The PDK used here is ASAP7 with modified .lib files: the timing, capacitance and power values were changed, while the .lef, .gds and wire RC files are unchanged. All results below are for the modified .lib, and differ from what the original PDK gives.

===== config.mk =====
export PLATFORM = asap7
export DESIGN_NAME = alu_op_queue
export DESIGN_NICKNAME = d
export VERILOG_FILES = /design/src/rtl/alu_op_queue.sv
export SDC_FILE = /design/constraint.sdc
export NUM_CORES = 1
export LEC_CHECK = 0
export ABC_AREA = 1
export CORE_ASPECT_RATIO = 0.5
export CORE_MARGIN = 1
export CORE_UTILIZATION = 44
export CORNER = WC
export DETAILED_ROUTE_END_ITERATION = 10
export DONT_BUFFER_PORTS = 1
export PLACE_DENSITY = 0.67
export SLEW_MARGIN = 20
export SYNTH_ARGS = -nofsm -noshare
export SYNTH_HDL_FRONTEND = slang
export SYNTH_SLANG_ARGS = --single-unit
export WC_NLDM_LIB_FILES = /design/modified/asap7sc7p5t_AO_RVT_SS_nldm_211120.lib /design/modified/asap7sc7p5t_INVBUF_RVT_SS_nldm_220122.lib /design/modified/asap7sc7p5t_OA_RVT_SS_nldm_211120.lib /design/modified/asap7sc7p5t_SIMPLE_RVT_SS_nldm_211120.lib /design/modified/asap7sc7p5t_SEQ_RVT_SS_nldm_220123.lib

===== constraint.sdc =====
# times in ps, capacitances in fF
create_clock -name clk -period 485 [get_ports clk]
set_input_delay 24.25 -clock clk [delete_from_list [all_inputs] [get_ports clk]]
set_output_delay 24.25 -clock clk [all_outputs]
set_load 1 [all_outputs]

===== src/rtl/alu_op_queue.sv =====
// Operand queue in front of a combinational ALU, with a registered valid/ready result stage.
// Optional macro ALU_OP_QUEUE_ILLEGAL_CHECK_EN adds out_err and zeroes results of unknown control codes.
module alu_op_queue #(
    parameter int DEPTH  = 4,
    parameter int WIDTH  = 32,
    parameter int CTRL_W = 4
) (
    input  logic                   clk,
    input  logic                   reset,
    input  logic                   in_valid,
    output logic                   in_ready,
    input  logic [WIDTH-1:0]       in_a,
    input  logic [WIDTH-1:0]       in_b,
    input  logic [CTRL_W-1:0]      in_ctrl,
    output logic [WIDTH-1:0]       ALU_A,
    output logic [WIDTH-1:0]       ALU_B,
    output logic [CTRL_W-1:0]      ALU_control,
    input  logic [WIDTH-1:0]       alu_result,
    output logic                   out_valid,
    input  logic                   out_ready,
    output logic [WIDTH-1:0]       out_result,
    output logic [CTRL_W-1:0]      out_ctrl,
    output logic [$clog2(DEPTH):0] count
`ifdef ALU_OP_QUEUE_ILLEGAL_CHECK_EN
    ,
    output logic                   out_err
`endif
);

    localparam int PW = $clog2(DEPTH);
    localparam int CW = PW + 1;
    localparam logic [CW-1:0] FULL_CNT = CW'(DEPTH);

    logic [WIDTH-1:0]  mem_a [DEPTH];
    logic [WIDTH-1:0]  mem_b [DEPTH];
    logic [CTRL_W-1:0] mem_c [DEPTH];

    logic [CW-1:0]     count_q, count_d;
    logic [PW-1:0]     wr_ptr_q, wr_ptr_d;
    logic [PW-1:0]     rd_ptr_q, rd_ptr_d;
    logic              out_valid_q, out_valid_d;
    logic [WIDTH-1:0]  out_result_q, out_result_d;
    logic [CTRL_W-1:0] out_ctrl_q, out_ctrl_d;
    logic              empty, push, pop;

    assign empty    = (count_q == '0);
    assign in_ready = (count_q < FULL_CNT);
    assign push     = in_valid && in_ready;
    // in_ready looks only at count, so a pop cannot open a slot in the same cycle
    assign pop      = !empty && (!out_valid_q || out_ready);

    assign ALU_A       = empty ? '0 : mem_a[rd_ptr_q];
    assign ALU_B       = empty ? '0 : mem_b[rd_ptr_q];
    assign ALU_control = empty ? '0 : mem_c[rd_ptr_q];

    always_ff @(posedge clk) begin
        if (push) begin
            mem_a[wr_ptr_q] <= in_a;
            mem_b[wr_ptr_q] <= in_b;
            mem_c[wr_ptr_q] <= in_ctrl;
        end
    end

`ifdef ALU_OP_QUEUE_ILLEGAL_CHECK_EN
    logic out_err_q, out_err_d;
    logic head_legal;

    assign head_legal = (ALU_control == CTRL_W'(0)) || (ALU_control == CTRL_W'(1));
    assign out_err    = out_err_q;
`endif

    always_comb begin
        count_d      = count_q;
        wr_ptr_d     = wr_ptr_q;
        rd_ptr_d     = rd_ptr_q;
        out_valid_d  = out_valid_q;
        out_result_d = out_result_q;
        out_ctrl_d   = out_ctrl_q;
`ifdef ALU_OP_QUEUE_ILLEGAL_CHECK_EN
        out_err_d    = out_err_q;
`endif
        if (push) begin
            wr_ptr_d = wr_ptr_q + PW'(1);
        end
        unique case ({push, pop})
            2'b10:   count_d = count_q + CW'(1);
            2'b01:   count_d = count_q - CW'(1);
            default: count_d = count_q;
        endcase
        if (pop) begin
            rd_ptr_d     = rd_ptr_q + PW'(1);
            out_valid_d  = 1'b1;
            out_result_d = alu_result;
            out_ctrl_d   = ALU_control;
`ifdef ALU_OP_QUEUE_ILLEGAL_CHECK_EN
            out_err_d    = !head_legal;
            if (!head_legal) begin
                out_result_d = '0;
            end
`endif
        end else if (out_ready) begin
            out_valid_d = 1'b0;
        end
    end

    always_ff @(posedge clk or posedge reset) begin
        if (reset) begin
            count_q      <= '0;
            wr_ptr_q     <= '0;
            rd_ptr_q     <= '0;
            out_valid_q  <= 1'b0;
            out_result_q <= '0;
            out_ctrl_q   <= '0;
`ifdef ALU_OP_QUEUE_ILLEGAL_CHECK_EN
            out_err_q    <= 1'b0;
`endif
        end else begin
            count_q      <= count_d;
            wr_ptr_q     <= wr_ptr_d;
            rd_ptr_q     <= rd_ptr_d;
            out_valid_q  <= out_valid_d;
            out_result_q <= out_result_d;
            out_ctrl_q   <= out_ctrl_d;
`ifdef ALU_OP_QUEUE_ILLEGAL_CHECK_EN
            out_err_q    <= out_err_d;
`endif
        end
    end

    assign count      = count_q;
    assign out_valid  = out_valid_q;
    assign out_result = out_result_q;
    assign out_ctrl   = out_ctrl_q;

endmodule


===== asap7_excerpts/config.mk =====
# From asap7/config.mk (excerpt)
# The design's config.mk overrides what is set with ?=.
export DONT_USE_CELLS          = *x1p*_ASAP7* *xp*_ASAP7*
export DONT_USE_CELLS          += SDF* ICG*
export PLACE_DENSITY ?= 0.60
export MIN_ROUTING_LAYER       ?= M2
export MIN_CLK_ROUTING_LAYER   ?= M4
export MAX_ROUTING_LAYER       ?= M7

===== asap7_excerpts/tech.lef =====
# From asap7/lef/asap7_tech_1x_201209.lef (excerpt)
LAYER M1
  TYPE ROUTING ;
  DIRECTION VERTICAL ;
  PITCH 0.036 ;
  WIDTH 0.018 ;
END M1
LAYER M2
  TYPE ROUTING ;
  DIRECTION HORIZONTAL ;
  WIDTH 0.018 ;
  PITCH 0.045 0.036 ;
END M2
LAYER M3
  TYPE ROUTING ;
  DIRECTION VERTICAL ;
  PITCH 0.036 ;
  WIDTH 0.018 ;
END M3
LAYER M4
  TYPE ROUTING ;
  DIRECTION HORIZONTAL ;
  PITCH 0.048 ;
  WIDTH 0.024 ;
END M4
LAYER M5
  TYPE ROUTING ;
  DIRECTION VERTICAL ;
  PITCH 0.048 ;
  WIDTH 0.024 ;
END M5
LAYER M6
  TYPE ROUTING ;
  DIRECTION HORIZONTAL ;
  PITCH 0.064 ;
  WIDTH 0.032 ;
END M6
LAYER M7
  TYPE ROUTING ;
  DIRECTION VERTICAL ;
  PITCH 0.064 ;
  WIDTH 0.032 ;
  TYPE ROUTING ;
  DIRECTION VERTICAL ;
END M7
# From asap7/lef/asap7sc7p5t_28_R_1x_220121a.lef (excerpt)
SITE asap7sc7p5t
  CLASS CORE ;
  SIZE 0.054 BY 0.270 ;
END asap7sc7p5t

===== asap7_excerpts/setRC.tcl =====
# From asap7/setRC.tcl (excerpt)
# kohm/um and fF/um, for estimates until the routed wires are extracted.
set_layer_rc -layer M2 -resistance 4.62311E-02 -capacitance 1.84542E-01
set_layer_rc -layer M3 -resistance 3.63251E-02 -capacitance 1.53955E-01
set_layer_rc -layer M4 -resistance 2.03083E-02 -capacitance 1.89434E-01
set_layer_rc -layer M5 -resistance 1.93005E-02 -capacitance 1.71593E-01
set_layer_rc -layer M6 -resistance 1.18619E-02 -capacitance 1.76146E-01
set_layer_rc -layer M7 -resistance 1.25311E-02 -capacitance 1.47030E-01
set_wire_rc -signal -resistance 3.23151E-02 -capacitance 1.73323E-01
set_wire_rc -clock -resistance 5.13971E-02 -capacitance 1.44549E-01

===== asap7_excerpts/modified/cells.lib =====
/* Modified .lib (not the original ASAP7 values) */
/* Excerpt of the modified library that the flow read. Cells: for some kinds of gate, the type with
   the most total area after synthesis (run 1). Some cells of the worst setup path after synthesis
   (run 1) are included. Some of that path's arcs have their delay table, with only the index points
   near the path's slews and loads. The other tables are samples, cut to their first index points.
   All files have the units and conditions of the first. Other cells, attributes and tables are
   omitted. */
/* /design/modified/asap7sc7p5t_AO_RVT_SS_nldm_211120.lib (modified) */
library (asap7sc7p5t_AO_RVT_SS_nldm_211120) {
  delay_model : table_lookup;
  capacitive_load_unit (1,ff);
  leakage_power_unit : "1pW";
  time_unit : "1ps";
  voltage_unit : "1V";
  input_threshold_pct_fall : 50;
  input_threshold_pct_rise : 50;
  nom_voltage : 0.63;
  output_threshold_pct_fall : 50;
  output_threshold_pct_rise : 50;
  slew_lower_threshold_pct_fall : 10;
  slew_lower_threshold_pct_rise : 10;
  slew_upper_threshold_pct_fall : 90;
  slew_upper_threshold_pct_rise : 90;
  lu_table_template (delay_template_7x7_x1) {
    variable_1 : input_net_transition;
    variable_2 : total_output_net_capacitance;
  }
  power_lut_template (power_template_7x7_x1) {
    variable_1 : input_transition_time;
    variable_2 : total_output_net_capacitance;
  }
  cell (AOI21x1_ASAP7_75t_R) {
    area : 0.11664;
    leakage_power () {
      value : 1591.72;
    }
    pin (Y) {
      direction : output;
      function : "(!A1 * !B) + (!A2 * !B)";
      timing () {
        related_pin : "A2";
        timing_sense : negative_unate;
        timing_type : combinational;
        cell_rise (delay_template_7x7_x1) {
          index_1 ("20, 40");
          index_2 ("2.88, 5.76, 11.52");
          values ( \
            "32.3544, 50.4415, 86.5054", \
            "37.3414, 55.4367, 91.6158" \
          );
        }
      }
      internal_power () {
        related_pin : "B";
        when : "(!A1 * !A2)";
        rise_power (power_template_7x7_x1) {
          index_1 ("5, 10, 20");
          index_2 ("0.36, 0.72, 1.44");
          values ( \
            "0.194632, 0.197016, 0.199334", \
            "0.191278, 0.192542, 0.195823", \
            "0.187407, 0.188651, 0.190101" \
          );
        }
      }
    }
    pin (A1) {
      direction : input;
      capacitance : 1.14269;
    }
    pin (A2) {
      direction : input;
      capacitance : 0.982741;
    }
    pin (B) {
      direction : input;
      capacitance : 1.18365;
    }
  }
}
/* /design/modified/asap7sc7p5t_INVBUF_RVT_SS_nldm_220122.lib (modified) */
library (asap7sc7p5t_INVBUF_RVT_SS_nldm_211120) {
  lu_table_template (delay_template_7x7_x1) {
    variable_1 : input_net_transition;
    variable_2 : total_output_net_capacitance;
  }
  cell (BUFx2_ASAP7_75t_R) {
    area : 0.0729;
    pin (Y) {
      direction : output;
      function : "A";
      timing () {
        related_pin : "A";
        timing_sense : positive_unate;
        timing_type : combinational;
        cell_rise (delay_template_7x7_x1) {
          index_1 ("40, 80");
          index_2 ("5.76, 11.52");
          values ( \
            "55.8084, 75.903", \
            "67.1131, 87.3495" \
          );
        }
      }
    }
    pin (A) {
      direction : input;
      capacitance : 0.5065;
    }
  }
  cell (BUFx3_ASAP7_75t_R) {
    area : 0.08748;
    pin (Y) {
      direction : output;
      function : "A";
      timing () {
        related_pin : "A";
        timing_sense : positive_unate;
        timing_type : combinational;
        cell_rise (delay_template_7x7_x1) {
          index_1 ("80, 160");
          index_2 ("5.76, 11.52, 23.04");
          values ( \
            "58.6699, 72.425, 99.1616", \
            "73.8933, 87.5894, 114.47" \
          );
        }
      }
    }
    pin (A) {
      direction : input;
      capacitance : 0.587707;
    }
  }
  cell (BUFx6f_ASAP7_75t_R) {
    area : 0.1458;
    leakage_power () {
      value : 4582.75;
    }
    pin (Y) {
      direction : output;
      function : "A";
    }
    pin (A) {
      direction : input;
      capacitance : 1.11924;
    }
  }
  cell (INVx1_ASAP7_75t_R) {
    area : 0.04374;
    leakage_power () {
      value : 544.512;
    }
    pin (Y) {
      direction : output;
      function : "!A";
      timing () {
        related_pin : "A";
        timing_sense : negative_unate;
        timing_type : combinational;
        cell_rise (delay_template_7x7_x1) {
          index_1 ("5, 10");
          index_2 ("0.72, 1.44, 2.88");
          values ( \
            "10.9296, 16.0856, 26.2666", \
            "12.8761, 18.0676, 28.2602" \
          );
        }
      }
    }
    pin (A) {
      direction : input;
      capacitance : 0.850786;
    }
  }
}
/* /design/modified/asap7sc7p5t_SIMPLE_RVT_SS_nldm_211120.lib (modified) */
library (asap7sc7p5t_SIMPLE_RVT_SS_nldm_211120) {
  lu_table_template (delay_template_7x7_x1) {
    variable_1 : input_net_transition;
    variable_2 : total_output_net_capacitance;
  }
  power_lut_template (power_template_7x7_x1) {
    variable_1 : input_transition_time;
    variable_2 : total_output_net_capacitance;
  }
  cell (AND2x2_ASAP7_75t_R) {
    area : 0.08748;
    leakage_power () {
      value : 2010.03;
    }
    pin (Y) {
      direction : output;
      function : "(A * B)";
      timing () {
        related_pin : "A";
        timing_sense : positive_unate;
        timing_type : combinational;
        cell_fall (delay_template_7x7_x1) {
          index_1 ("80, 160");
          index_2 ("1.44, 2.88, 5.76");
          values ( \
            "67.5058, 73.6669, 83.86", \
            "87.7309, 94.494, 105.244" \
          );
        }
      }
    }
    pin (A) {
      direction : input;
      capacitance : 0.451971;
    }
    pin (B) {
      direction : input;
      capacitance : 0.495292;
    }
  }
  cell (NAND2x1_ASAP7_75t_R) {
    area : 0.08748;
    leakage_power () {
      value : 866.915;
    }
    pin (Y) {
      direction : output;
      function : "(!A) + (!B)";
      timing () {
        related_pin : "A";
        timing_sense : negative_unate;
        timing_type : combinational;
        cell_rise (delay_template_7x7_x1) {
          index_1 ("5, 10, 20");
          index_2 ("0.72, 1.44");
          values ( \
            "21.1347, 27.8362", \
            "23.4562, 30.2152", \
            "28.4511, 35.1691" \
          );
        }
      }
    }
    pin (A) {
      direction : input;
      capacitance : 0.887903;
    }
    pin (B) {
      direction : input;
      capacitance : 0.887466;
    }
  }
  cell (NOR2x1_ASAP7_75t_R) {
    area : 0.08748;
    leakage_power () {
      value : 1487.78;
    }
    pin (Y) {
      direction : output;
      function : "(!A * !B)";
      timing () {
        related_pin : "A";
        timing_sense : negative_unate;
        timing_type : combinational;
        cell_rise (delay_template_7x7_x1) {
          index_1 ("5, 10");
          index_2 ("0.72, 1.44");
          values ( \
            "15.7575, 21.0121", \
            "17.6018, 22.8954" \
          );
        }
      }
      internal_power () {
        related_pin : "B";
        rise_power (power_template_7x7_x1) {
          index_1 ("5, 10, 20");
          index_2 ("0.72, 1.44, 2.88");
          values ( \
            "0.119972, 0.121718, 0.122677", \
            "0.116756, 0.11885, 0.120602", \
            "0.114161, 0.115864, 0.11848" \
          );
        }
      }
    }
    pin (A) {
      direction : input;
      capacitance : 1.22227;
    }
    pin (B) {
      direction : input;
      capacitance : 1.24235;
    }
  }
  cell (OR3x1_ASAP7_75t_R) {
    area : 0.08748;
    leakage_power () {
      value : 973.409;
    }
    pin (Y) {
      direction : output;
      function : "(A) + (B) + (C)";
      timing () {
        related_pin : "A";
        timing_sense : positive_unate;
        timing_type : combinational;
        cell_rise (delay_template_7x7_x1) {
          index_1 ("5, 10");
          index_2 ("0.72, 1.44");
          values ( \
            "24.8335, 31.1247", \
            "27.0848, 33.407" \
          );
        }
      }
    }
    pin (A) {
      direction : input;
      capacitance : 0.680982;
    }
    pin (B) {
      direction : input;
      capacitance : 0.63352;
    }
    pin (C) {
      direction : input;
      capacitance : 0.634166;
    }
  }
  cell (TIEHIx1_ASAP7_75t_R) {
    area : 0.04374;
    leakage_power () {
      value : 1.32037;
    }
    pin (H) {
      direction : output;
      function : "1";
    }
  }
  cell (XOR2x2_ASAP7_75t_R) {
    area : 0.16038;
    leakage_power () {
      value : 3785.26;
    }
    pin (Y) {
      direction : output;
      function : "(A * !B) + (!A * B)";
      timing () {
        related_pin : "A";
        timing_sense : positive_unate;
        timing_type : combinational;
        when : "!B";
        cell_rise (delay_template_7x7_x1) {
          index_1 ("5, 10");
          index_2 ("1.44, 2.88, 5.76");
          values ( \
            "53.1304, 62.9507, 79.8711", \
            "55.4732, 65.2725, 82.1809" \
          );
        }
      }
    }
    pin (A) {
      direction : input;
      capacitance : 0.957398;
    }
    pin (B) {
      direction : input;
      capacitance : 1.01831;
    }
  }
}
/* /design/modified/asap7sc7p5t_SEQ_RVT_SS_nldm_220123.lib (modified) */
library (asap7sc7p5t_SEQ_RVT_SS_nldm_220123) {
  lu_table_template (delay_template_7x7) {
    variable_1 : input_net_transition;
    variable_2 : total_output_net_capacitance;
  }
  power_lut_template (passive_power_template_7x1) {
    variable_1 : input_transition_time;
  }
  cell (DFFASRHQNx1_ASAP7_75t_R) {
    area : 0.37908;
    pin (QN) {
      direction : output;
      function : "IQN";
      timing () {
        related_pin : "CLK";
        timing_sense : non_unate;
        timing_type : rising_edge;
        cell_fall (delay_template_7x7) {
          index_1 ("5, 10");
          index_2 ("2.88, 5.76");
          values ( \
            "123.634, 148.088", \
            "125.843, 150.28" \
          );
        }
      }
    }
    pin (CLK) {
      direction : input;
      capacitance : 0.624934;
    }
    pin (D) {
      direction : input;
      capacitance : 0.760048;
    }
    pin (RESETN) {
      direction : input;
      capacitance : 1.0138;
    }
    pin (SETN) {
      direction : input;
      capacitance : 1.47803;
    }
    ff (IQN,IQNN) {
      clear : "!SETN";
      clocked_on : "CLK";
      next_state : "!D";
      preset : "!RESETN";
    }
  }
  cell (DFFHQNx1_ASAP7_75t_R) {
    area : 0.2916;
    leakage_power () {
      value : 3368.62;
    }
    pin (QN) {
      direction : output;
      function : "IQN";
    }
    pin (CLK) {
      direction : input;
      capacitance : 0.643159;
      internal_power () {
        when : "(!D * !QN)";
        fall_power (passive_power_template_7x1) {
          index_1 ("5, 10, 20");
          values ( \
            "0.365555, 0.363851, 0.360533" \
          );
        }
      }
    }
    pin (D) {
      direction : input;
      capacitance : 0.755605;
    }
    ff (IQN,IQNN) {
      clocked_on : "CLK";
      next_state : "!D";
    }
  }
}

(results with the modified .lib)
* Yosys cells after proc, flatten, opt, wreduce, memory -nomap -nowiden *
Memories as Yosys holds them, arrays and structs flattened.
Cells that the tools add are included.

storage, ports and cells
  register bits after elaboration = 44
  bits in writable memories = 272
  input port bits = 104
  logic and storage cells = 32
  memories = 3

memories
  memory  words  width  read ports  clocked after memory_dff  wr ports  line  RTL
  mem_a   4      32     1           0                         1         34    logic [WIDTH-1:0] mem_a [DEPTH];
  mem_b   4      32     1           0                         1         35    logic [WIDTH-1:0] mem_b [DEPTH];
  mem_c   4      4      1           0                         1         36    logic [CTRL_W-1:0] mem_c [DEPTH];

operators by class
  add/subtract/negate cells = 4
  order comparisons = 1
  equality and inequality tests = 2
  muxes and demuxes = 8
  reductions and logical operators = 8

operators by type and width
  kind                                                                   number
  32-bit two-way mux                                                     2
  3-bit case mux with 2 select lines                                     1
  2-bit by 1-bit adder with 2-bit output, second input constant          2
  1-bit two-way mux                                                      4
  4-bit two-way mux                                                      1
  2-bit nonzero test                                                     2
  3-bit by 1-bit adder with 3-bit output, second input constant          1
  3-bit logical NOT                                                      1
  3-bit < comparator, second input constant                              1
  3-bit by 1-bit subtractor with 3-bit output, second input constant     1
  2-bit by 1-bit equality test with 1-bit output, second input constant  1
  2-bit equality test, second input constant                             1
  1-bit logical AND                                                      2
  1-bit logical NOT                                                      2
  1-bit logical OR                                                       1

* Longest topological paths before layout *
Gate-level depths: netlist (run 1).

  depth after elaboration = 5
  mapped depth = 8
  mapped depth without buffers = 7

* Least setup slack after synthesis (run 1) *
No wires, ideal clock.

  path kind = flip-flop to flip-flop
  from = reg count_q[0], in the netlist count[0]
  to = reg out_ctrl_q[0], in the netlist out_ctrl[0]
  library setup time = 42.5 ps
  arrival time = 428.3 ps
  required time = 442.5 ps
  slack = 14.2 ps
  stages on the path, launching flop included = 6
  path buffers = 2
  period minus slack after synthesis = 470.8 ps
  cells stage by stage = DFFASRHQNx1 > AND2x2 > AOI21x1 > BUFx3 > BUFx2 > AO21x1

between the ends
  longest elaborated chain between the ends = 3
  elaborated cells on any way between the ends = 4
  classes of those cells = mux (1); reduce/logical (3)

RTL lines
  what                    line  RTL
  from (decl)             38    logic [CW-1:0] count_q, count_d;
  from (signal assigned)  118   count_q <= count_d;
  3-bit logical NOT (*)   46    assign empty = (count_q == '0);
  1-bit logical NOT       50    assign pop = !empty && (!out_valid_q || out_ready);
  1-bit logical AND       50
  to (signal assigned)    123   out_ctrl_q <= out_ctrl_d;
  to (decl)               43    logic [CTRL_W-1:0] out_ctrl_q, out_ctrl_d;

Mark *: on every way between the ends. The rest lies on a longest branch, timed or not.
A chain may end at the register's enable or synchronous reset.

* Worst setup path in the final report (run 1) *
  from = reg count_q[2], in the netlist count[2]
  to = mem mem_b[3][13]

between the ends
  longest elaborated chain between the ends = 4

RTL lines
  what                                     line  RTL
  3-bit < comparator                       47    assign in_ready = (count_q < FULL_CNT);
  1-bit logical AND                        48    assign push = in_valid && in_ready;
  1-bit two-way mux                        57    if (push) begin
  1-bit two-way mux (implied by the code)  59    mem_b[wr_ptr_q] <= in_b;
  to (decl)                                35

Every way passes these cells.

* Use of the excerpt's cells after synthesis (run 1) *
cells by type
  cell type         number  total area (um2)
  DFFHQNx1          272     79.315
  AOI21x1           262     30.560
  NOR2x1            295     25.807
  DFFASRHQNx1       44      16.680
  BUFx6f            32      4.666
  BUFx2             61      4.447
  INVx1             73      3.193
  AND2x2            7       0.612
  BUFx3             6       0.525
  XOR2x2            3       0.481
  NAND2x1           5       0.437
  OR3x1             2       0.175
  TIEHIx1           1       0.044
  other types (13)  442     43.769
  total             1505    210.710

* Worst setup path after synthesis (run 1), arc by arc *
No wires, ideal clock.

start of the path
  path kind = flip-flop to flip-flop
  launch clock arrival = 0.0 ps

arcs
  cell type    timing arc  edge in and out  input slew (ps)  output load (fF)  arc delay (ps)
  DFFASRHQNx1  CLK->QN     rise->fall       0.0              4.20              132.7
  AND2x2       A->Y        fall->fall       86.2             3.36              77.0
  AOI21x1      A2->Y       fall->rise       33.6             5.59              52.8
  BUFx3        A->Y        rise->rise       91.1             9.10              68.8
  BUFx2        A->Y        rise->rise       54.5             5.86              60.3
  AO21x1       A2->Y       rise->rise       51.4             0.76              36.9

end of the path
  arrival time = 428.3 ps
  required time = 442.5 ps
  slack = 14.2 ps

(results with the modified .lib)
==> run_results.csv, run 1 <==
group,metric,value,unit
min_path,holdPathEnd,"mem_c[3][1]",
timing,slew_viol_final,0,
worst_setup_path,cp_common_cell,"BUFx12f",
worst_setup_path,startpoint_type,"flip-flop",
timing,worst_slack,-35.24,ps
finish,drive_gt1_share,37.34,%
grt,grt_pass1_vias,14350,
timing,setup_viol,135,
status,violations,"setup timing",
grt,overflow,0,
logic_synthesis,ys_types,26,
clocking,clk_latency,146,ps
logic_synthesis,yosys_register_bits,316,
route,viasPerCell,7.133,
worst_setup_path,cpLargestDelayFamily,"buffers and inverters",
finish,antenna_cells,0,
worst_setup_path,r2r_end,"mem_b[3][13]",
worst_setup_path,r2r-start,"count[2]",
die,die_h,17.47,um
worst_setup_path,crit_buf_inv,7,
place,post-dp-hpwl,2.853,mm
timing,slew_headroom,59.53,%
worst_setup_path,cp_cell_sequence,"BUFx3, BUFx6f, NAND2x2, BUFx6f, INVx4, AND3x4, BUFx12f, BUFx12f, BUFx12f, NOR2x2, AO21x1",
timing,fin_skew,15.21,ps
finish,seqCellArea,95.99,um2
timing,rsz0062_at_grt,"yes",
route,drt-initial-drc-count,233,
min_path,min_path_cells,5,
die,coreArea,475.4,um2
finish,mostFrequentLayoutCells,"BUFx2 (479), AO21x1 (349), DFFHQNx1 (272), AOI21x1 (262), NOR2x1 (246)",
clocking,cts_made_buffers,20,
timing,finalHoldViolCount,0,
job,cap_viol_max_count,0,
clocking,cts_sinks,316,
worst_setup_path,worst-r2r-setup-slack,-35,ps
die,start_util,44.33,%
timing,min_period_over_period,107.3,%
clocking,cts_max_path_buffers,3,
min_path,hold_path_class,"input pin to flip-flop",
timing,max_freq,1.922,GHz
finish,n_fill_cell,2036,
place,io_buffers,0,
place,globalplace.congestion,0.5378,
die,die_w,32.95,um
pwr,p_leak,3149,nW
worst_setup_path,max_stage_delay,116,ps
logic_synthesis,ys_seq_area_share,45.56,%
route,final_antenna_net_count,0,
pwr,ir_drop,0.005234,V
worst_setup_path,rr_worst_depth,11,
logic_synthesis,syn_area,210.7,um2
timing,worstMarginPinSlew,129.5,ps
finish,syn2layout_area_growth,28.59,%
grt,grt_usage,9.244,%
pwr,p_per_area,11970,nW/um2
worst_setup_path,cp_slowest_cell,"DFFASRHQNx1",
clocking,path_clk_slew,32,ps
route,first_pass_iters,4,
grt,grt_max_degree,69,
route,wl,4.939,mm
finish,nNetsFinal,2155,
clocking,cts-htree-levels,1,
finish,final_common_cell,"BUFx2",
status,status,"finished, violations left",
worst_setup_path,worstSetupPathType,"flip-flop to flip-flop",
worst_setup_path,crit_fanout,8,
logic_synthesis,syn-instance-count,1505,
timing,fin_crit,520.2,ps
worst_setup_path,required,607,ps
logic_synthesis,synth_area_per_cell,0.1400,um2
place,dp_slack,16.45,ps
die,rows,57,
route,wire_per_inst,2.237,um
grt,grt_pass1_wl,7.043,mm
route,vias,15750,
die,io_pins,213,
min_path,worstHoldStart,"in_ctrl[1]",
die,fp.dieArea,575.7,um2
finish,multi_input_area,99.89,um2
clocking,cts_tree,"done",
clocking,cts-root-buf,"BUFx8",
worst_setup_path,cp_data_arrival_time,642,ps
finish,final_core_util,57.00,%
logic_synthesis,ys_warn_count,1,
route,drc_errors,0,
worst_setup_path,cp-end-kind,"flip-flop",
## sequential cells by signal, summed over array words and instances, names as in the netlist
name,flops
out_valid,1
wr_ptr_q,2
out_result,32
rd_ptr_q,2
mem_c,16
count,3
out_ctrl,4
mem_b,128
mem_a,128
## how the worst max path moves through the flow
stage | startpoint | endpoint | slack, ps | cells past startpoint
4_1_cts | count[2] | ALU_A[24] | -32 | 5
3_5_place_dp | count[2] | mem_b[2][25] | 16 | 6
3_3_place_gp | count[2] | mem_b[2][9] | 19 | 6
6_report | count[2] | mem_b[3][13] | -35 | 11
5_1_grt | count[2] | ALU_A[24] | -56 | 5
2_1_floorplan | count[0] | out_ctrl[0] | 14 | 5
## kinds of logic (layout without fill, tap and decap cells)
family          Yosys count  after routing  synth area share [%]
compound gates          652            652                 31.00
flops                   316            316                 45.56
other cells               1             44               0.02076
simple gates            339            339                 14.73
buf+inv                 194            711                 8.462
xor+xnor                  3              3                0.2283
## worst reg2reg max path: stages, from the launching register on
cell and delay [ps]:
DFFASRHQNx1 116, BUFx3 43, BUFx6f 28, NAND2x2 33, BUFx6f 41, INVx4 13
AND3x4 58, BUFx12f 44, BUFx12f 39, BUFx12f 36, NOR2x2 21, AO21x1 27
## stage by stage
| stage | std cells | TNS, ps | power (W) | cell area (um2) | hold slack, ps |
|---|---|---|---|---|---|
| 3_5_place_dp | 1659 | 0 | 0.002586 | 212.5 | 31.64 |
| 2_1_floorplan | 1548 | 0 | 0.002411 | 212.6 | 30.31 |
| 4_1_cts | 2065 | -2218 | 0.003134 | 252.4 | -95.51 |
| 6_report | 2208 | -2744 | 0.003244 | 271.0 | 4.523 |
| 5_1_grt | 2208 | -5922 | 0.003362 | 271.0 | 0.4600 |
| 3_3_place_gp | 1659 | 0 | 0.002559 | 212.5 | 31.00 |
## Yosys cell counts
library cell  number  share of area, %
AO21x1           349                14
NOR2x1           295                12
DFFHQNx1         272                38
AOI21x1          262                15
INVx1             73               1.5
BUFx2             61               2.1
DFFASRHQNx1       44               7.9
AO21x2            40               1.9
BUFx6f            32               2.2
NOR2x2            20               1.4
BUFx12f           17               2.1
AND2x2             7              0.29
BUFx3              6              0.25
AND3x1             5              0.21
NAND2x1            5              0.21
BUFx4f             3              0.17
XOR2x2             3              0.23
NAND2x2            2              0.14
OR3x1              2             0.083
AND3x2             1             0.048
AOI22x1            1             0.069
BUFx5              1             0.055
INVx3              1             0.035
NOR3x1             1             0.076
OR3x2              1             0.048
TIEHIx1            1             0.021
## power breakdown
part | total (W) | switching, W | internal [W] | leakage, nW
Sequential | 0.00118 | 0.000253 | 0.000922 | 1040
Clock | 0.000433 | 0.000279 | 0.000153 | 139
Combinational | 0.00164 | 0.000933 | 0.000700 | 1970
## final cells by class
type                            count  share of cell area (%)
Timing Repair inverter              1                 0.02690
Clock inverter                      8                  0.3229
Multi-Input combinational cell    994                   36.87
Tap cell                          143                   1.539
Timing Repair Buffer              600                   21.08
Tie cell                           44                  0.7103
Sequential cell                   316                   35.43
Inverter                           74                   1.259
Clock buffer                       28                   2.766
## timing repair
| action | in CTS | in global routing |
|---|---|---|
| endpoints found under the hold margin | 347 | 32 |
| pin swaps | 11 | 11 |
| hold buffers | 345 | 114 |
| endpoints found under the setup margin | 68 | 149 |
| gates cloned | 14 | 12 |
| setup buffers | 11 | 22 |
## routing by layer
metal | wire length (um) | up-vias | track usage [%]
M7 | 0 | - | 0
M6 | 0 | 0 | 0
M5 | 182 | 0 | 1.894
M4 | 422 | 223 | 1.883
M3 | 2631 | 949 | 20.99
M2 | 1703 | 8535 | 19.79
M1 | - | 6043 | -
Note: power is estimated with default switching activity, not from simulation.
==> run 2, diff against run 1 <==
--- a/config.mk
+++ b/config.mk
@@ -5,7 +5,6 @@
 export SDC_FILE = /design/constraint.sdc
 export NUM_CORES = 1
 export LEC_CHECK = 0
-export ABC_AREA = 1
 export CORE_ASPECT_RATIO = 0.5
 export CORE_MARGIN = 1
 export CORE_UTILIZATION = 44
(results with the modified .lib)
==> run 2 against run 1 <==
Effect of this change: the flow still finishes with violations (setup timing); clock power about the same; largest power group unchanged; utilization decreased by 0.51 points; worst setup slack got worse by 110 ps; clock-buffer cell count increased by 3; final cell count increased by 3.4%; sequential share of layout area increased by 1.2 points; register-to-register slack improved by 6 ps; critical endpoint is now ALU_A[18].
==> run_results.csv, run 2 <==
group,metric,value,unit
place,globalplace.congestion,0.5474,
route,first_pass_iters,3,
pwr,ir_drop,0.004168,V
timing,worstMarginPinSlew,144.3,ps
timing,min_period_over_period,129.6,%
worst_setup_path,required,461,ps
logic_synthesis,yosys.area.top_type,"DFFHQNx1",
timing,rsz0062_at_grt,"yes",
logic_synthesis,synth_ff_type,"DFFHQNx1",
logic_synthesis,yosys_register_bits,316,
die,fp.dieArea,568.1,um2
pwr,p_leak,2820,nW
worst_setup_path,worst-r2r-setup-slack,-29,ps
logic_synthesis,postSynth.asyncResetShare,13.92,%
min_path,hold_path_class,"input pin to flip-flop",
finish,nNetsFinal,2234,
die,die_h,17.36,um
logic_synthesis,synth_commonest_cells,"AO21x1 (316), DFFHQNx1 (272), NOR2x1 (205)",
timing,finalSetupTns,-8973,ps
route,wl,4.788,mm
logic_synthesis,synthTopCellsByArea,"DFFHQNx1 (38%), AO21x1 (13%), NOR2x1 (8.6%)",
finish,layoutNonFillerInstCount,2283,
logic_synthesis,synth_top_area_share,38.20,%
clocking,cts_max_path_buffers,3,
route,vias,15678,
timing,slew_headroom,54.92,%
clocking,cts_made_buffers,19,
status,violations,"setup timing",
route,drc_errors,0,
logic_synthesis,synth_area_per_cell,0.1290,um2
worst_setup_path,cp_data_arrival_time,604,ps
finish,mostFrequentLayoutCells,"BUFx2 (488), AO21x1 (315), DFFHQNx1 (272), NOR2x1 (205), INVx1 (180)",
clocking,clk_latency,143,ps
min_path,min_path_cells,3,
timing,timing.hold.ws,3.929,ps
route,drt-initial-drc-count,304,
finish,final_common_cell,"BUFx2",
timing,finalHoldViolCount,0,
clocking,cts-root-buf,"BUFx8",
worst_setup_path,worstSetupPathType,"flip-flop to output pin",
die,die_w,32.72,um
place,dp_cells,1755,
clocking,cts_sinks,316,
logic_synthesis,ys_warn_count,1,
job,cap_viol_max_count,0,
worst_setup_path,cp_slowest_cell,"DFFASRHQNx1",
place,post-dp-hpwl,2.927,mm
logic_synthesis,syn-instance-count,1610,
worst_setup_path,rr_worst_depth,8,
route,final_antenna_net_count,0,
worst_setup_path,crit_fanout,17,
timing,fin_skew,13.06,ps
clocking,cts_tree,"done",
finish,drive_gt1_share,44.49,%
finish,antenna_cells,0,
status,status,"finished, violations left",
die,start_util,44.77,%
worst_setup_path,max_stage_delay,109,ps
clocking,cts-htree-levels,1,
grt,grt_max_degree,37,
grt,grt_pass1_wl,7.128,mm
logic_synthesis,ys_seq_area_share,46.23,%
place,io_buffers,0,
logic_synthesis,ys_types,25,
grt,grt_usage,9.585,%
worst_setup_path,cp_cell_sequence,"BUFx3, BUFx12f, BUFx6f, NAND2x1, OA211x2, OA21x2",
route,wire_per_inst,2.097,um
logic_synthesis,syn_area,207.6,um2
clocking,path_clk_slew,31,ps
timing,worst_slack,-143.7,ps
die,rows,56,
die,io_pins,213,
timing,setup_viol,72,
grt,grt_pass1_vias,14036,
timing,max_freq,1.591,GHz
worst_setup_path,cp-end-kind,"output pin",
route,viasPerCell,6.867,
pwr,p_per_area,11540,nW/um2
finish,syn2layout_area_growth,26.16,%
place,dp_slack,-18.04,ps
timing,slew_viol_final,0,
timing,fin_crit,628.7,ps
worst_setup_path,startpoint_type,"flip-flop",
logic_synthesis,yosysMostFrequentCell,"AO21x1",
grt,overflow,0,
die,coreArea,463.8,um2
-- run 2: kinds of logic after synthesis --
| group | share of synthesized area (%) |
|---|---|
| other | 0.02106 |
| and+or+nand+nor | 18.15 |
| DFF | 46.23 |
| buffers and inverters | 9.170 |
| xor gates and xnor gates | 0.4634 |
| AOI/OAI and AO/OA | 25.97 |
-- run 2: worst max-delay path: cells and delay by family (launching register included) --
kind | cells | cell delay (ps)
AO/OA/AOI/OAI | 2 | 192
buffers and inverters | 3 | 127
flip-flops | 1 | 109
AND/OR/NAND/NOR | 1 | 20
-- run 2: timing repair --
action | 4_1_cts | 5_1_grt
endpoints found under the setup margin | 72 | 139
hold endpoints to repair | 340 | 40
hold buffers | 365 | 101
pin swaps | 71 | 25
setup buffers | 9 | 3
cloned | 14 | 3
-- run 2: final timing paths --
check / start / to
max: rd_ptr_q[0] / ALU_A[18]
min in group asynchronous: reset / out_result[25]
min: in_valid / wr_ptr_q[0]
max reg2reg: rd_ptr_q[0] / out_ctrl[3]
max in group asynchronous: reset / out_result[15]
min reg2reg: mem_c[1][0] / mem_c[1][0]
-- run 2: final cells by class --
type | instances | area [um2]
tap | 141 | 4.112
sequential | 316 | 95.99
clock inverter | 2 | 0.1750
clock buffer | 31 | 8.281
inverter | 182 | 8.019
fill | 2261 | 201.8
tie | 44 | 1.925
timing repair buffer | 580 | 49.83
multi-input combinational | 987 | 93.62
-- run 2: metal layers --
metal	wire length, um	vias to the layer above	global-route usage, %
M1	-	6226	-
M2	1809	8367	21.79
M3	2377	869	20.45
M4	390	216	2.051
M5	209	0	2.247
M6	0	0	0
M7	0	-	0
-- run 2: power breakdown --
part,switching [W],total (W),internal (W)
logic,0.000774,0.00142,0.000640
clock network,0.000270,0.000433,0.000163
registers,0.000236,0.00117,0.000937
-- run 2: through the flow --
step	utilization, %	power (W)	instance area, um2
2_1_floorplan	-	0.002261	209.5
5_1_grt	56.49	0.003141	262.0
6_report	56.49	0.003023	262.0
4_1_cts	54.54	0.002998	252.9
3_5_place_dp	45.64	0.002417	211.6
3_3_place_gp	45.64	0.002410	211.6
==> run 3, diff against run 2 <==
--- a/config.mk
+++ b/config.mk
@@ -12,6 +12,7 @@
 export DETAILED_ROUTE_END_ITERATION = 10
 export DONT_BUFFER_PORTS = 1
 export PLACE_DENSITY = 0.67
+export SETUP_SLACK_MARGIN = 2.0
 export SLEW_MARGIN = 20
 export SYNTH_ARGS = -nofsm -noshare
 export SYNTH_HDL_FRONTEND = slang
(results with the modified .lib)
==> run 3 against run 2 <==
Effect of this change: the run still ends with setup timing unresolved; sequential share of layout area about the same; critical path depth unchanged; die area stayed put; final cell count shrank 0.18%; cell area is 0.12% lower; worst setup slack better by 2.5 ps; global-route usage hardly changed; non-clock buffer count is 4 lower; power hardly changed; critical endpoint unchanged; largest power group unchanged.
==> run_results.csv, run 3 (synthesized netlist as in run 2, its figures left out) <==
group,metric,value,unit
place,post-dp-hpwl,2.927,mm
finish,seqCellArea,95.99,um2
grt,grt_usage,9.576,%
clocking,cts_max_path_buffers,3,
grt,grt_pass1_wl,7.123,mm
clocking,cts-root-buf,"BUFx8",
timing,slew_headroom,55.23,%
worst_setup_path,rr_worst_depth,8,
die,coreArea,463.8,um2
grt,grt_max_degree,37,
finish,drive_gt1_share,44.39,%
worst_setup_path,worst-r2r-setup-slack,-32,ps
grt,grt_pass1_vias,14011,
worst_setup_path,r2r_end,"out_ctrl[3]",
finish,syn2layout_area_growth,26.00,%
route,m2_length,1.800,mm
die,die_h,17.36,um
status,status,"finished, violations left",
place,globalplace.congestion,0.5474,
clocking,cts_tree,"done",
worst_setup_path,r2r-start,"rd_ptr_q[0]",
clocking,cts_sinks,316,
status,violations,"setup timing",
route,vias,15663,
min_path,holdPathEnd,"wr_ptr_q[0]",
clocking,cts-htree-levels,1,
worst_setup_path,required,461,ps
clocking,cts_made_buffers,19,
die,io_pins,213,
timing,finalSetupTns,-8970,ps
timing,max_freq,1.597,GHz
clocking,path_clk_slew,31,ps
route,routed-wl-m3,2.370,mm
min_path,min_path_cells,3,
finish,nNetsFinal,2230,
finish,mostFrequentLayoutCells,"BUFx2 (486), AO21x1 (315), DFFHQNx1 (272), NOR2x1 (205), INVx1 (180)",
finish,antenna_cells,0,
min_path,worstHoldStart,"in_valid",
finish,layoutNonFillerInstCount,2279,
die,fp.dieArea,568.1,um2
route,final_antenna_net_count,0,
route,drt-initial-drc-count,317,
timing,worstMarginPinSlew,143.3,ps
worst_setup_path,cp-end-kind,"output pin",
place,dp_cells,1755,
timing,slew_viol_final,0,
worst_setup_path,startpoint_type,"flip-flop",
route,wl_m4,408,um
worst_setup_path,worstSetupPathType,"flip-flop to output pin",
finish,final_common_cell,"BUFx2",
timing,rsz0062_at_grt,"yes",
timing,min_period_over_period,129.1,%
route,viasPerCell,6.873,
die,rows,56,
worst_setup_path,crit_fanout,17,
finish,final_core_util,56.42,%
pwr,p_leak,2815,nW
pwr,ir_drop,0.004159,V
worst_setup_path,cp_data_arrival_time,602,ps
route,highest_layer,"M5",
finish,multi_input_area,93.62,um2
clocking,clk_latency,141,ps
timing,finalHoldViolCount,0,
die,die_w,32.72,um
pwr,p_per_area,11550,nW/um2
timing,fin_crit,626.2,ps
job,cap_viol_max_count,0,
route,first_pass_iters,4,
die,start_util,44.77,%
route,wl,4.772,mm
route,wire_per_inst,2.094,um
timing,setup_viol,72,
finish,n_fill_cell,2253,
timing,worst_slack,-141.2,ps
min_path,hold_path_class,"input pin to flip-flop",
route,drc_errors,0,
place,io_buffers,0,
grt,overflow,0,
timing,fin_skew,12.13,ps
[run 3: cell count changes in the layout (fill, tap and decap cells not counted)]
cell    change
BUFx2       -2
BUFx3       -3
BUFx4f      +1
BUFx5       +1
BUFx6f      -1
[run 3: area by class of cell]
type                       instances  share of cell area [%]
clock inverter                     2                 0.06687
multi-input combinational        987                   35.78
tie                               44                  0.7356
clock buffer                      31                   3.165
timing repair buffer             576                   18.92
sequential                       316                   36.69
inverter                         182                   3.065
tap                              141                   1.571
[run 3: stage by stage]
stage	total power [W]	hold slack, ps	cell area (um2)	worst slack, ps
floorplan	0.002261	35.71	209.5	19.19
global placement	0.002410	35.98	211.6	-16.34
detailed placement	0.002417	36.26	211.6	-18.04
CTS	0.002996	-58.25	252.9	-140.7
global route	0.003138	1.655	261.6	-160.4
finish	0.003021	4.723	261.6	-141.2
[run 3: worst max-delay path, stage by stage (launching register included)]
cell         delay, ps
DFFASRHQNx1        109
BUFx3               43
BUFx12f             36
BUFx6f              47
NAND2x1             20
OA211x2            105
OA21x2              87
[run 3: what timing repair did]
item / in CTS / in global routing
hold endpoints to repair: 340 / 39
hold buffers: 364 / 98
gates cloned: 14 / 3
setup endpoints to repair: 81 / 146
setup buffers: 9 / 3
pin swaps: 71 / 24
[run 3: power breakdown]
group,internal [W],switching [W],total (W)
Clock,0.000163,0.000269,0.000432
Combinational,0.000639,0.000774,0.00141
Sequential,0.000937,0.000236,0.00117
[run 3: how the worst max path moves through the flow]
stage                start  slack [ps]         to
3_3_place_gp   rd_ptr_q[1]         -16  ALU_A[12]
5_1_grt        rd_ptr_q[0]        -160  ALU_B[19]
6_report       rd_ptr_q[0]        -141  ALU_A[18]
2_1_floorplan  rd_ptr_q[1]          19  ALU_B[25]
4_1_cts        rd_ptr_q[0]        -141  ALU_A[12]
3_5_place_dp   rd_ptr_q[1]         -18  ALU_A[12]
[run 3: metal layers]
layer / up-vias / track usage [%]
M5: 0 / 2.247
M7: - / 0
M3: 893 / 20.41
M2: 8339 / 21.79
M4: 213 / 2.065
M6: 0 / 0
M1: 6218 / -
